### src/rtl/oisc8_pkg.sv
// Shared OISC8 types: instruction bus address maps, sequencer states and
// the fixed NOP/HALT encodings.
package oisc8_pkg;

  typedef enum logic [3:0] {
    DST_ACC0  = 4'h0,
    DST_ACC1  = 4'h1,
    DST_BRPT0 = 4'h2,
    DST_BRPT1 = 4'h3,
    DST_BRZ   = 4'h4,
    DST_REG0  = 4'h5
  } e_iaddr_dst;

  typedef enum logic [7:0] {
    SRC_NULL  = 8'h00,
    SRC_ACC0  = 8'h01,
    SRC_REG0R = 8'h10
  } e_iaddr_src;

  typedef enum logic [2:0] {
    IDLE,
    PRIME,
    RUN,
    STALL,
    FLUSH,
    HALT
  } e_seq_state;

  // dst 15 is unmapped on the IBus, so nothing reacts to these words
  localparam logic [3:0]  DST_NONE   = 4'hF;
  localparam logic [12:0] NOP_INSTR  = {1'b0, DST_NONE, SRC_NULL};
  localparam logic [12:0] HALT_INSTR = {1'b1, DST_NONE, 8'hFF};

endpackage

### src/rtl/oisc8_seq_branch.sv
// Combinational decode of the issued word: BRZ taken, HALT, branch target.
module oisc8_seq_branch
  import oisc8_pkg::*;
#(
  parameter int unsigned PCWIDTH = 16,
  parameter int unsigned IWIDTH  = 13
) (
  input  logic [IWIDTH-1:0]  instr,
  input  logic [7:0]         bus_data,
  input  logic [PCWIDTH-1:0] brpt,
  output logic               br_taken,
  output logic               is_halt,
  output logic [PCWIDTH-1:0] br_target
);

  logic       imm;
  logic [3:0] dst;
  logic [7:0] src;
  logic [7:0] moved;

  always_comb begin
    imm       = instr[IWIDTH-1];
    dst       = instr[11:8];
    src       = instr[7:0];
    // immediate moves carry their value in the src field
    moved     = imm ? src : bus_data;
    br_taken  = (dst == DST_BRZ) && (moved == 8'h00);
    is_halt   = (instr == HALT_INSTR);
    br_target = brpt;
  end

endmodule

### src/rtl/oisc8_seq.sv
// OISC8 instruction sequencer: fetches from a 1-cycle synchronous ROM and
// issues one move per cycle, handling BRZ, stall skid and HALT.
module oisc8_seq
  import oisc8_pkg::*;
#(
  parameter int unsigned        PCWIDTH  = 16,
  parameter int unsigned        IWIDTH   = 13,
  parameter logic [PCWIDTH-1:0] RESET_PC = '0
) (
  input  logic               clk,
  input  logic               rst,
  input  logic               start,
  input  logic [PCWIDTH-1:0] pc_start,
  input  logic               stall,
  output logic [PCWIDTH-1:0] rom_addr,
  input  logic [IWIDTH-1:0]  rom_data,
  output logic [IWIDTH-1:0]  instr,
  input  logic [7:0]         bus_data,
  input  logic [PCWIDTH-1:0] brpt,
  output logic [PCWIDTH-1:0] pc,
  output logic               running,
  output logic               halted
);

  e_seq_state         state_q, state_d;
  logic [PCWIDTH-1:0] rom_addr_q, rom_addr_d;
  logic [PCWIDTH-1:0] pc_q, pc_d;
  logic [IWIDTH-1:0]  skid_q, skid_d;
  logic               running_q, running_d;
  logic               halted_q, halted_d;
  logic               br_taken, is_halt;
  logic [PCWIDTH-1:0] br_target;

  // Issue mux: only RUN and a released STALL put a real word on the bus
  always_comb begin
    instr = NOP_INSTR;
    case (state_q)
      RUN:     if (!stall) instr = rom_data;
      STALL:   if (!stall) instr = skid_q;
      default: instr = NOP_INSTR;
    endcase
  end

  oisc8_seq_branch #(
    .PCWIDTH(PCWIDTH),
    .IWIDTH (IWIDTH)
  ) u_branch (
    .instr    (instr),
    .bus_data (bus_data),
    .brpt     (brpt),
    .br_taken (br_taken),
    .is_halt  (is_halt),
    .br_target(br_target)
  );

  always_comb begin
    state_d    = state_q;
    rom_addr_d = rom_addr_q;
    pc_d       = pc_q;
    skid_d     = skid_q;
    case (state_q)
      IDLE, HALT: begin
        if (start) begin
          rom_addr_d = pc_start;
          state_d    = PRIME;
        end
      end
      PRIME, FLUSH: begin
        pc_d       = rom_addr_q;
        rom_addr_d = rom_addr_q + PCWIDTH'(1);
        state_d    = RUN;
      end
      RUN, STALL: begin
        // Stalled words are not issued; the ROM output is parked in the skid
        // on entry and reissued (and decoded) once the stall drops.
        if (stall) begin
          if (state_q == RUN) skid_d = rom_data;
          state_d = STALL;
        end else if (is_halt) begin
          state_d = HALT;
        end else if (br_taken) begin
          rom_addr_d = br_target;
          state_d    = FLUSH;
        end else begin
          pc_d       = rom_addr_q;
          rom_addr_d = rom_addr_q + PCWIDTH'(1);
          state_d    = RUN;
        end
      end
      default: state_d = IDLE;
    endcase
    running_d = (state_d == PRIME) || (state_d == RUN) ||
                (state_d == STALL) || (state_d == FLUSH);
    halted_d  = (state_d == HALT);
  end

  always_ff @(posedge clk or posedge rst) begin
    if (rst) begin
      state_q    <= IDLE;
      rom_addr_q <= RESET_PC;
      pc_q       <= RESET_PC;
      skid_q     <= NOP_INSTR;
      running_q  <= 1'b0;
      halted_q   <= 1'b0;
    end else begin
      state_q    <= state_d;
      rom_addr_q <= rom_addr_d;
      pc_q       <= pc_d;
      skid_q     <= skid_d;
      running_q  <= running_d;
      halted_q   <= halted_d;
    end
  end

  assign rom_addr = rom_addr_q;
  assign pc       = pc_q;
  assign running  = running_q;
  assign halted   = halted_q;

endmodule

### config.mk
export PLATFORM = ihp-sg13g2
export DESIGN_NAME = oisc8_seq
export DESIGN_NICKNAME = d
export VERILOG_FILES = /design/src/rtl/oisc8_pkg.sv /design/src/rtl/oisc8_seq_branch.sv /design/src/rtl/oisc8_seq.sv
export SDC_FILE = /design/constraint.sdc
export NUM_CORES = 1
export LEC_CHECK = 0
export BUFFER_PORTS_ARGS = -buffer_cell sg13g2_buf_1
export CORE_ASPECT_RATIO = 1.5
export CORE_MARGIN = 20
export CORE_UTILIZATION = 44
export DETAILED_ROUTE_END_ITERATION = 10
export HOLD_SLACK_MARGIN = 0.03
export PLACE_DENSITY_LB_ADDON = 0.08
export SKIP_LAST_GASP = 1
export SYNTH_ARGS = -nofsm -noshare
export SYNTH_HDL_FRONTEND = slang
export SYNTH_SLANG_ARGS = --single-unit
### constraint.sdc
create_clock -name clk -period 1.8 [get_ports clk]
set_input_delay 0.27 -clock clk [delete_from_list [all_inputs] [get_ports clk]]
set_output_delay 0.27 -clock clk [all_outputs]
set_load 0.02 [all_outputs]
==> key figures, run 1 <==
GRT
  • Vias in the first global route: 3,174
  • Largest net degree at the start of global routing: 9
  • Grt ovf: 0
  • GRT Total Usage: 8.34%
  • First-pass GRT wire length: about 22,000 um
  • Initial antenna violation count: 0

Power and ir drop
  • Pleak: 418 nW
  • VDD IR max: 5.26 mV
  • Pwr dens: 450 nW/um2

Yosys
  • Syn_nets: between 400 and 500
  • Most frequent cell after synthesis: dfrbpq_1
  • Post-synthesis simple-gate area fraction: 24.5%
  • Share of the synthesized area in the top cell type: 40.9%
  • Most frequent cells after synthesis: 50 x dfrbpq_1, 37 x mux2_1, 34 x nand2_1, 32 x o21ai_1, 22 x and2_1
  • Synth unique cells: 35
  • Syn avg cell area: 16.1 um2
  • Register area share after synthesis: approximately two fifths
  • Compound-cell area share of the yosys netlist: ~16%
  • Synth Instances: 372
  • Netlist Area Pre-Place: roughly 6000 um2
  • Xor/xnor share of the synthesized area: 0.726%
  • Yosys top cell by area: dfrbpq_1
  • Dominant cells by area after synthesis: dfrbpq_1 41%, mux2_1 11%, o21ai_1 4.8%
  • Largest family of logic cells by synthesized area: simple AND/OR/NAND/NOR gates
  • Ys flop type: dfrbpq_1
  • Post-synthesis mux area share: 11.2%
  • Register bit total from synthesis: 50
  • Yosys warns: 1

Floorplanning
  • Die span in y: 183 um
  • Die W: approximately 140 um
  • N_taps: 0
  • Core Rows: 37
  • Core Region: 13,300 um2
  • Die area: 24,800 um2
  • I/O pin cnt: 104
  • Starting Density: 45.1%

Finish
  • Number of diodes: 0
  • Filler Cell Count: a little under 800
  • P&R area growth vs syn: 18.9%
  • Share of layout cells above drive strength 1: 5.57%
  • NumNets Final: 574
  • Final instance count without filler cells: 521
  • Final instance area: approximately 7100 um2

Setup path
  • Critical path data arrival time: 1.71 ns
  • Critical path launch point type: register
  • Crit path max fanout: 8
  • Crit Path Class: reg2reg
  • Critical path data required time: 1.86 ns
  • Setup crit end kind: register

Clock network
  • Clock transition at the registers of the reported paths: 0.03 ns
  • Cts bufs inserted: 9
  • TritonCTS clock tree: done
  • Maximum clock path buffer count: 2
  • H-Tree Depth: 3
  • Root cell of the clock tree: buf_8
  • Latest clock arrival within the worst-skew pair: approximately 0.18 ns
  • TritonCTS Sinks: 50

Place
  • RePlAce Congestion: 0.544
  • Port bufs: 103
  • Placed Cells: ~500
  • Placed Area: ~6900 um2
  • Dpl hpwl: 12,400 um

Timing
  • Fmax: 0.605 GHz
  • # setup viols final: 0
  • Final hold violations: 0
  • Post-layout minimum cycle time: 1.65 ns
  • Relative slew margins: 88.9%
  • Worst Tran Pin Value: 0.278 ns
  • Final period util: 91.9%
  • RSZ-0062 raised after global routing: true
  • Setup TNS Final: 0 ns
  • Max-fanout violation count: 0
  • Slew Limit Fails: 0
  • Layout Skew: 0.00506 ns

Drt
  • Routed Antenna Nets: 0
  • DRC errors left: 0
  • TritonRoute pass-1 iters: 4
  • Iter 0 DRT Violations: approximately 190
  • Final wirelength: 14,900 um
  • DR vias: 3,189
  • DR WL/cell: about 29 um
  • Via density: 6.12

Outcome
  • Status: finished clean

Hold path
  • Hold Crit Class: in2reg

Run
  • Max-cap viol count: 0
registers in the layout, indices dropped and copies added (netlist names):
register	count
halted	1
rom_addr	16
state_q	3
pc	16
skid_q	13
running	1
where the power goes:
part	internal (mW)	switching (mW)
Clock	0.378	0.291
Combinational	0.287	0.379
Sequential	1.74	0.132
Total	2.41	0.802
timing repair:
action	4_1_cts	5_1_grt
setup buffers	0	0
gates resized for setup	0	4
hold buffers	0	0
setup endpoints to repair	0	19
worst paths after layout:
check / to / startpoint / cells past startpoint / slack (ns)
setup / recovery: rom_addr[13] / state_q[0] / 10 / 0.15
max in group asynchronous: rom_addr[8] / rst / 4 / 0.89
hold / removal: skid_q[11] / rom_data[11] / 2 / 0.26
hold reg to reg: skid_q[8] / skid_q[8] / 2 / 0.30
min in group asynchronous: pc[15] / rst / 2 / 0.53
setup reg to reg: rom_addr[13] / state_q[0] / 10 / 0.15
metal layers:
layer | track usage [%] | routed length (um) | vias to the layer above
Metal1 | - | - | 1676
Metal2 | 22.4 | 8330 | 1425
Metal3 | 11.9 | 5910 | 88
Metal4 | 0.262 | 628 | 0
Metal5 | 0 | 0 | -
per-stage QoR:
step	hold WS (ns)	utilization [%]	setup WS, ns	power, mW
2_1_floorplan	0.263	-	0.129	2.30
3_3_place_gp	0.290	51.7	0.137	2.55
3_5_place_dp	0.294	51.7	0.0645	2.57
4_1_cts	0.254	53.6	0.0630	3.24
5_1_grt	0.252	53.6	-0.00521	3.37
6_report	0.263	53.6	0.146	3.21
worst max-delay path, cell delays in order, from the launching register on:
cell and delay, ns:
dfrbpq_1 0.23, buf_2 0.15, buf_1 0.15, nand3b_1 0.11, o21ai_1 0.09, and3_1 0.18, nor2_2 0.07, or2_1 0.16
buf_1 0.14, a221oi_1 0.19, o21ai_1 0.08
layout by cell type (no fill, tap or decap), drive strengths merged:
cell type	Yosys	layout
a21o	12	12
a21oi	17	17
a221oi	16	16
a22oi	9	9
and2	22	22
and3	9	9
and4	3	3
buf	26	169
dfrbpq	50	50
inv	14	20
mux2	37	37
nand2	35	35
nand2b	7	7
nand3	10	10
nand3b	2	2
nand4	4	4
nor2	22	22
nor2b	8	8
nor3	6	6
nor4	15	15
o21ai	32	32
or2	7	7
or4	6	6
xnor2	2	2
xor2	1	1
cell type report:
class / instances / area [um2] / share of cell area (%)
multi-input combinational: 282 / 3120 / 43.8
sequential: 50 / 2450 / 34.4
timing repair buffer: 160 / 1230 / 17.3
clock buffer: 9 / 212 / 2.98
inverter: 14 / 78.0 / 1.09
clock inverter: 6 / 32.7 / 0.458
cell families (layout without fill, tap and decap cells):
group                     Yosys count  count (layout)
xor gates and xnor gates            3               3
buffers and inverters              40             189
DFF                                50              50
muxes                              37              37
and+or+nand+nor                   156             156
AOI/OAI and AO/OA                  86              86
Power figures use the tool's default switching activity.
==> run 2: changes to the inputs <==
ABC_AREA = 1   (was not set)
SKIP_CTS_REPAIR_TIMING = 1   (was not set)
==> key figures, run 2 <==
Drt
  • Routed Antenna Nets: 0 (unchanged)
  • Final wirelength: 13,400 um (-10%)
  • Iter 0 DRT Violations: 188 (+1.6%)
  • TritonRoute pass-1 iters: 7 (+3)
  • DRC errors left: 0 (unchanged)
  • DR vias: 3,090 (-3.1%)
  • DR WL/cell: 24.3 um (-15%)
  • Via density: 5.61 (-8.4%)

Yosys
  • Register bit total from synthesis: 50 (unchanged)
  • Most frequent cells after synthesis: 114 x nand2_1, 55 x o21ai_1, 50 x dfrbpq_1, 38 x inv_1, 29 x nand3_1
  • Dominant cells by area after synthesis: dfrbpq_1 46%, nand2_1 16%, o21ai_1 9.5%
  • Synth Instances: 385 (+3.5%)
  • Most frequent cell after synthesis: nand2_1
  • Synth unique cells: 28 (-20%)
  • Share of the synthesized area in the top cell type: 46.4% (+5.6 points)
  • Ys flop type: dfrbpq_1
  • Syn_nets: 442 (+3.0%)
  • Syn avg cell area: 13.7 um2 (-15%)
  • Register area share after synthesis: 46.4% (+5.6 points)
  • Netlist Area Pre-Place: 5280 um2 (-12%)
  • Yosys warns: 1 (unchanged)
  • Yosys top cell by area: dfrbpq_1

Finish
  • NumNets Final: 604 (+5.2%)
  • Share of layout cells above drive strength 1: 16.2% (+11 points)
  • Final instance count without filler cells: 551 (+5.8%)
  • Leading cell types in the layout, fill and taps excluded: 142 x buf_1, 90 x nand2_1, 55 x o21ai_1
  • P&R area growth vs syn: 29.6%
  • Number of diodes: 0 (unchanged)
  • Commonest non-fill, non-tap cell in the layout: buf_1

Floorplanning
  • N_taps: 0 (unchanged)
  • Core Rows: 34 (-8.1%)
  • Die area: 22,500 um2 (-9.0%)
  • I/O pin cnt: 104 (unchanged)
  • Core Region: 11,400 um2 (-14%)
  • Die span in y: 174 um (-4.8%)
  • Die W: 129 um (-4.4%)
  • Starting Density: 46.2% (+1.1 points)

Place
  • Dpl hpwl: 11,000 um (-11%)
  • Placed Cells: 517 (+2.2%)
  • Port bufs: 103 (unchanged)
  • RePlAce Congestion: 0.508 (-6.6%)
  • DP Worst Slack: 0.0000796 ns (-0.0645 ns)

Clock network
  • Maximum clock path buffer count: 2 (unchanged)
  • Clock transition at the registers of the reported paths: 0.05 ns (+0.02 ns)
  • Cts bufs inserted: 9 (unchanged)
  • Latest clock arrival within the worst-skew pair: 0.24 ns (+0.06 ns)
  • H-Tree Depth: 3 (unchanged)
  • TritonCTS clock tree: done
  • Root cell of the clock tree: buf_4
  • TritonCTS Sinks: 50 (unchanged)

Timing
  • Final period util: 98.7% (+6.8 points)
  • Worst Tran Pin Value: 0.237 ns (-0.0416 ns)
  • Slew Limit Fails: 0 (unchanged)
  • Fmax: 0.563 GHz (-6.9%)
  • Final hold violations: 0 (unchanged)
  • Post-layout minimum cycle time: 1.78 ns (+0.122 ns)
  • # setup viols final: 0 (unchanged)
  • Relative slew margins: 90.6% (+1.7 points)
  • RSZ-0062 raised after global routing: true
  • Max-fanout violation count: 0 (unchanged)
  • Layout Skew: 0.00417 ns (-0.000890 ns)
  • Fin worst setup slack: 0.0243 ns (-0.122 ns)

GRT
  • First-pass GRT wire length: 19,800 um (-11%)
  • Largest net degree at the start of global routing: 9 (unchanged)
  • GRT Total Usage: 8.01% (-0.33 points)
  • Vias in the first global route: 2,901 (-8.6%)
  • Grt ovf: 0 (unchanged)
  • Initial antenna violation count: 0 (unchanged)

Setup path
  • Setup crit end kind: register
  • Worst R2R Setup Slack: 0.02 ns (-0.12 ns)
  • Crit Path Class: reg2reg
  • Crit path max fanout: 8 (unchanged)
  • Critical path data required time: 1.92 ns (+0.06 ns)
  • Critical path launch point type: register
  • Critical path data arrival time: 1.89 ns (+0.18 ns)

Outcome
  • Status: finished clean

Power and ir drop
  • VDD IR max: 10.4 mV (+98%)
  • Pwr dens: 625 nW/um2 (+39%)
  • Pleak: 311 nW (-26%)
  • Total power after layout: 4.27 mW (+33%)

Hold path
  • Hold Crit Class: in2reg

Run
  • Max-cap viol count: 0 (unchanged)
-- run 2: path summary, 6_finish.rpt --
kind	depth (start not counted)	start	end
max	16	state_q[2]	rom_addr[0]
min	2	rom_data[10]	skid_q[10]
max reg2reg	16	state_q[2]	rom_addr[0]
min reg2reg	2	pc[6]	pc[6]
max in group asynchronous	4	rst	rom_addr[14]
min in group asynchronous	2	rst	pc[2]
-- run 2: power by group --
group	internal, mW	switching, mW	total, mW
Combinational	0.609	0.966	1.57
Clock	0.195	0.259	0.453
Sequential	2.06	0.184	2.24
-- run 2: worst max-delay path: stages, from the launching register on --
cell      delay, ns
dfrbpq_2       0.22
inv_4          0.03
nand2_2        0.07
nor2_2         0.18
buf_1          0.12
a22oi_1        0.14
nand2_1        0.11
nor3_2         0.05
nand2_2        0.04
nand2_1        0.08
a21oi_2        0.08
nand3_1        0.12
nand2_2        0.13
buf_2          0.12
buf_1          0.07
nand2_1        0.05
o21ai_1        0.03
-- run 2: kinds of logic (layout without fill, tap and decap cells) --
logic type / count (synthesis) / after routing / share of synthesized area, %
AND/OR/NAND/NOR: 195 / 195 / 30.0
AO/OA/AOI/OAI: 79 / 79 / 14.2
buffers and inverters: 56 / 222 / 7.94
flip-flops: 50 / 50 / 46.4
XOR/XNOR: 5 / 5 / 1.38
-- run 2: through the flow --
step	cell area (um2)	hold WS (ns)	setup TNS [ns]	util, %
6_report	6840	0.191	0	59.9
4_1_cts	6450	0.186	-0.142	56.5
3_3_place_gp	6290	0.275	-0.00136	55.1
5_1_grt	6840	0.183	-0.993	59.9
2_1_floorplan	5280	0.268	0	-
3_5_place_dp	6290	0.278	0	55.1
-- run 2: metal layers --
layer | GRT usage, % | part of all wire (%) | wire length, um
Metal4 | 0 | 4.5 | 597
Metal2 | 22.6 | 58 | 7780
Metal5 | 0 | 0.015 | 2
Metal3 | 10.6 | 37 | 4990
-- run 2: layout make-up --
| type | instances | area (um2) |
|---|---|---|
| Sequential cell | 50 | 2450 |
| Fill cell | 689 | 4580 |
| Multi-Input combinational cell | 279 | 2550 |
| Clock buffer | 9 | 131 |
| Clock inverter | 6 | 32.7 |
| Inverter | 43 | 258 |
| Timing Repair Buffer | 164 | 1420 |
==> run 3: changes to the inputs <==
SYNTH_HIERARCHICAL = 1   (was not set)
==> key figures, run 3 <==
Outcome
  • Status: finished, violations left
  • Failing checks: setup timing

Clock network
  • TritonCTS Sinks: 50 (unchanged)
  • Clock transition at the registers of the reported paths: 0.05 ns (about the same)
  • Latest clock arrival within the worst-skew pair: 0.24 ns (about the same)
  • TritonCTS clock tree: done
  • Maximum clock path buffer count: 2 (unchanged)
  • H-Tree Depth: 3 (unchanged)
  • Cts bufs inserted: 9 (unchanged)
  • Root cell of the clock tree: buf_4

GRT
  • Initial antenna violation count: 0 (unchanged)
  • Vias in the first global route: 2,879 (-0.76%)
  • GRT Total Usage: 7.92% (-0.092 points)
  • First-pass GRT wire length: 18,800 um (-5.3%)
  • Grt ovf: 0 (unchanged)
  • Largest net degree at the start of global routing: 9 (unchanged)

Yosys
  • Synth unique cells: 23 (-18%)
  • Yosys top cell by area: dfrbpq_1
  • Compound-cell area share of the yosys netlist: 17.9% (+3.7 points)
  • Register area share after synthesis: 48.4% (+2.0 points)
  • Share of the synthesized area in the top cell type: 48.4% (+2.0 points)
  • Register bit total from synthesis: 50 (unchanged)
  • Xor/xnor share of the synthesized area: 0% (-1.4 points)
  • Synth Instances: 359 (-6.8%)
  • Dominant cells by area after synthesis: dfrbpq_1 48%, nand2_1 11%, o21ai_1 6.6%
  • Most frequent cell after synthesis: nand2_1
  • Largest family of logic cells by synthesized area: simple AND/OR/NAND/NOR gates
  • Most frequent cells after synthesis: 80 x nand2_1, 50 x dfrbpq_1, 40 x inv_1, 37 x o21ai_1, 28 x buf_1
  • Post-synthesis simple-gate area fraction: 24.6% (-5.5 points)
  • Netlist Area Pre-Place: 5060 um2 (-4.1%)
  • Syn avg cell area: 14.1 um2 (+2.9%)
  • Yosys warns: 4 (+3)
  • Ys flop type: dfrbpq_1
  • Post-synthesis mux area share: 0% (unchanged)
  • Syn_nets: 416 (-5.9%)

Timing
  • Worst Tran Pin Value: 0.239 ns (+0.00256 ns)
  • Relative slew margins: 90.5% (-0.10 points)
  • Slew Limit Fails: 0 (unchanged)
  • Setup TNS Final: -0.132 ns (-0.132 ns)
  • Post-layout minimum cycle time: 1.83 ns (+0.0542 ns)
  • RSZ-0062 raised after global routing: true
  • # setup viols final: 10 (+10)
  • Final period util: 102% (+3.0 points)
  • Max-fanout violation count: 0 (unchanged)
  • Layout Skew: 0.00481 ns (+0.000641 ns)
  • Fin worst setup slack: -0.0299 ns (-0.0542 ns)
  • Final hold violations: 0 (unchanged)
  • Fmax: 0.546 GHz (-3.0%)

Hold path
  • Hold Crit Class: in2reg

Finish
  • Filler Cell Count: 660 (-4.2%)
  • Commonest non-fill, non-tap cell in the layout: buf_1
  • P&R area growth vs syn: 35.1%
  • Sequential cell area: 2450 um2 (about the same)
  • NumNets Final: 572 (-5.3%)
  • Number of diodes: 0 (unchanged)
  • Final instance count without filler cells: 519 (-5.8%)
  • Final instance area: 6830 um2 (about the same)
  • Multi-input logic area: 2340 um2 (-8.1%)
  • Leading cell types in the layout, fill and taps excluded: 149 x buf_1, 58 x nand2_1, 48 x dfrbpq_1
  • Share of layout cells above drive strength 1: 19.7% (+3.5 points)

Power and ir drop
  • Total power after layout: 4.51 mW (+5.6%)
  • Pwr dens: 660 nW/um2 (+5.7%)
  • Power Internal: 3.06 mW (+7.1%)
  • Comb power frac: 38.2% (+1.3 points)
  • Register share of total power: 52.1% (-0.4 points)
  • Switching Share: 32.1% (-0.90 points)
  • Pleak: 306 nW (-1.6%)
  • Clock share of power: 9.7% (-0.9 points)
  • Net Switching: 1.45 mW (+2.7%)
  • VDD IR max: 8.28 mV (-20%)

Drt
  • Final wirelength: 12,900 um (-3.7%)
  • Metal3 wire len: 4960 um (-0.46%)
  • Via density: 5.70 (+1.6%)
  • DR WL Metal4: 519 um (-13%)
  • DR vias: 2,958 (-4.3%)
  • Iter 0 DRT Violations: 132 (-30%)
  • Routed Antenna Nets: 0 (unchanged)
  • DRC errors left: 0 (unchanged)
  • Wire length on Metal2: 7380 um (-5.1%)
  • TritonRoute pass-1 iters: 4 (-3)
  • Top routing layer in use: Metal5
  • DR WL/cell: 24.8 um (+2.3%)

Place
  • Placed Cells: 489 (-5.4%)
  • Dpl hpwl: 10,300 um (-6.3%)
  • DP Worst Slack: -0.0425 ns (-0.0426 ns)
  • Port bufs: 103 (unchanged)
  • Placed Area: 6240 um2 (-0.81%)
  • RePlAce Congestion: 0.557 (+9.6%)

Setup path
  • Critical-path cell list: inv_2, nor2_2, inv_2, nor2_2, buf_2, buf_8, a22oi_1, nand2b_2, buf_1, nand3_1, nor3_2, inv_1, nand2_2, o21ai_1, nand2_2, buf_8, buf_8, a221oi_1, a22oi_1
  • Setup crit end kind: register
  • Crit Path Class: reg2reg
  • Critical path launch point type: register
  • Critical path data arrival time: 1.94 ns (+0.05 ns)
  • Slowest CP cell: dfrbpq_2
  • Crit path max fanout: 8 (unchanged)
  • Slowest stage delay, CP: 0.20 ns (-0.02 ns)
  • Most used cell, CP: buf_8
  • Critical path data required time: 1.91 ns (about the same)

Floorplanning
  • N_taps: 0 (unchanged)
  • Die span in y: 171 um (-1.6%)
  • Starting Density: 45.1% (-1.2 points)
  • Die W: 128 um (-1.4%)
  • I/O pin cnt: 104 (unchanged)
  • Die area: 21,900 um2 (-3.0%)
  • Core Rows: 34 (unchanged)
  • Core Region: 11,200 um2 (-1.6%)

Run
  • Max-cap viol count: 0 (unchanged)
-- run 3: changes by cell type after synthesis, sizes merged --
cell         delta
a22oi           +8
o21ai          -18
nor2b           +3
a21oi           +5
nand2          -40
buf            +18
a221oi          +9
dlygate4sd1     -1
xnor2           -5
nand4           +2
or2             -1
nand3          -10
a21o            +4
-- run 3: logic make-up (layout without fill, tap and decap cells) --
group                  after synthesis  in the layout
and+or+nand+nor                    149            149
AOI/OAI and AO/OA                   87             87
buffers and inverters               73            233
DFF                                 50             50
-- run 3: final cells by class --
class,instances,share of cell area (%)
Timing Repair Buffer,175,23.8
Clock inverter,6,0.478
Inverter,43,3.69
Clock buffer,9,1.91
Sequential cell,50,35.9
Multi-Input combinational cell,236,34.2
-- run 3: power by group through the flow --
| stage | Clock, mW | Combinational (mW) | Sequential [mW] |
|---|---|---|---|
| 2_1_floorplan | 0 | 0.811 | 2.51 |
| 3_3_place_gp | 0 | 1.51 | 2.35 |
| 3_5_place_dp | 0 | 1.53 | 2.35 |
| 4_1_cts | 0.456 | 1.54 | 2.33 |
| 5_1_grt | 0.500 | 1.90 | 2.39 |
| 6_report | 0.440 | 1.72 | 2.35 |
-- run 3: final timing paths --
kind,slack [ns],end,cells after the start,start
setup / recovery,-0.03,rom_addr[4],19,state_q[1]
hold / removal,0.18,skid_q[11],2,rom_data[11]
setup reg to reg,-0.03,rom_addr[4],19,state_q[1]
hold reg to reg,0.29,pc[12],2,pc[12]
max in group asynchronous,0.96,rom_addr[13],4,rst
min in group asynchronous,0.38,skid_q[6],2,rst
-- run 3: per-layer routing --
layer   GRT usage (%)  up-vias
Metal2           22.2     1313
Metal1              -     1550
Metal4              0        2
Metal3           10.9       93
Metal5              0        -
-- run 3: stage by stage --
stage          utilization, %  hold slack, ns
2_1_floorplan               -           0.268
3_3_place_gp             55.6           0.274
3_5_place_dp             55.6           0.278
4_1_cts                  57.0           0.173
5_1_grt                  60.9           0.163
6_report                 60.9           0.184
-- run 3: worst max-delay path, delay by kind of cell (launching register included) --
family | cells | cell delay [ns]
buffers and inverters | 8 | 0.61
and+or+nand+nor | 7 | 0.55
AOI/OAI and AO/OA | 4 | 0.35
DFF | 1 | 0.20
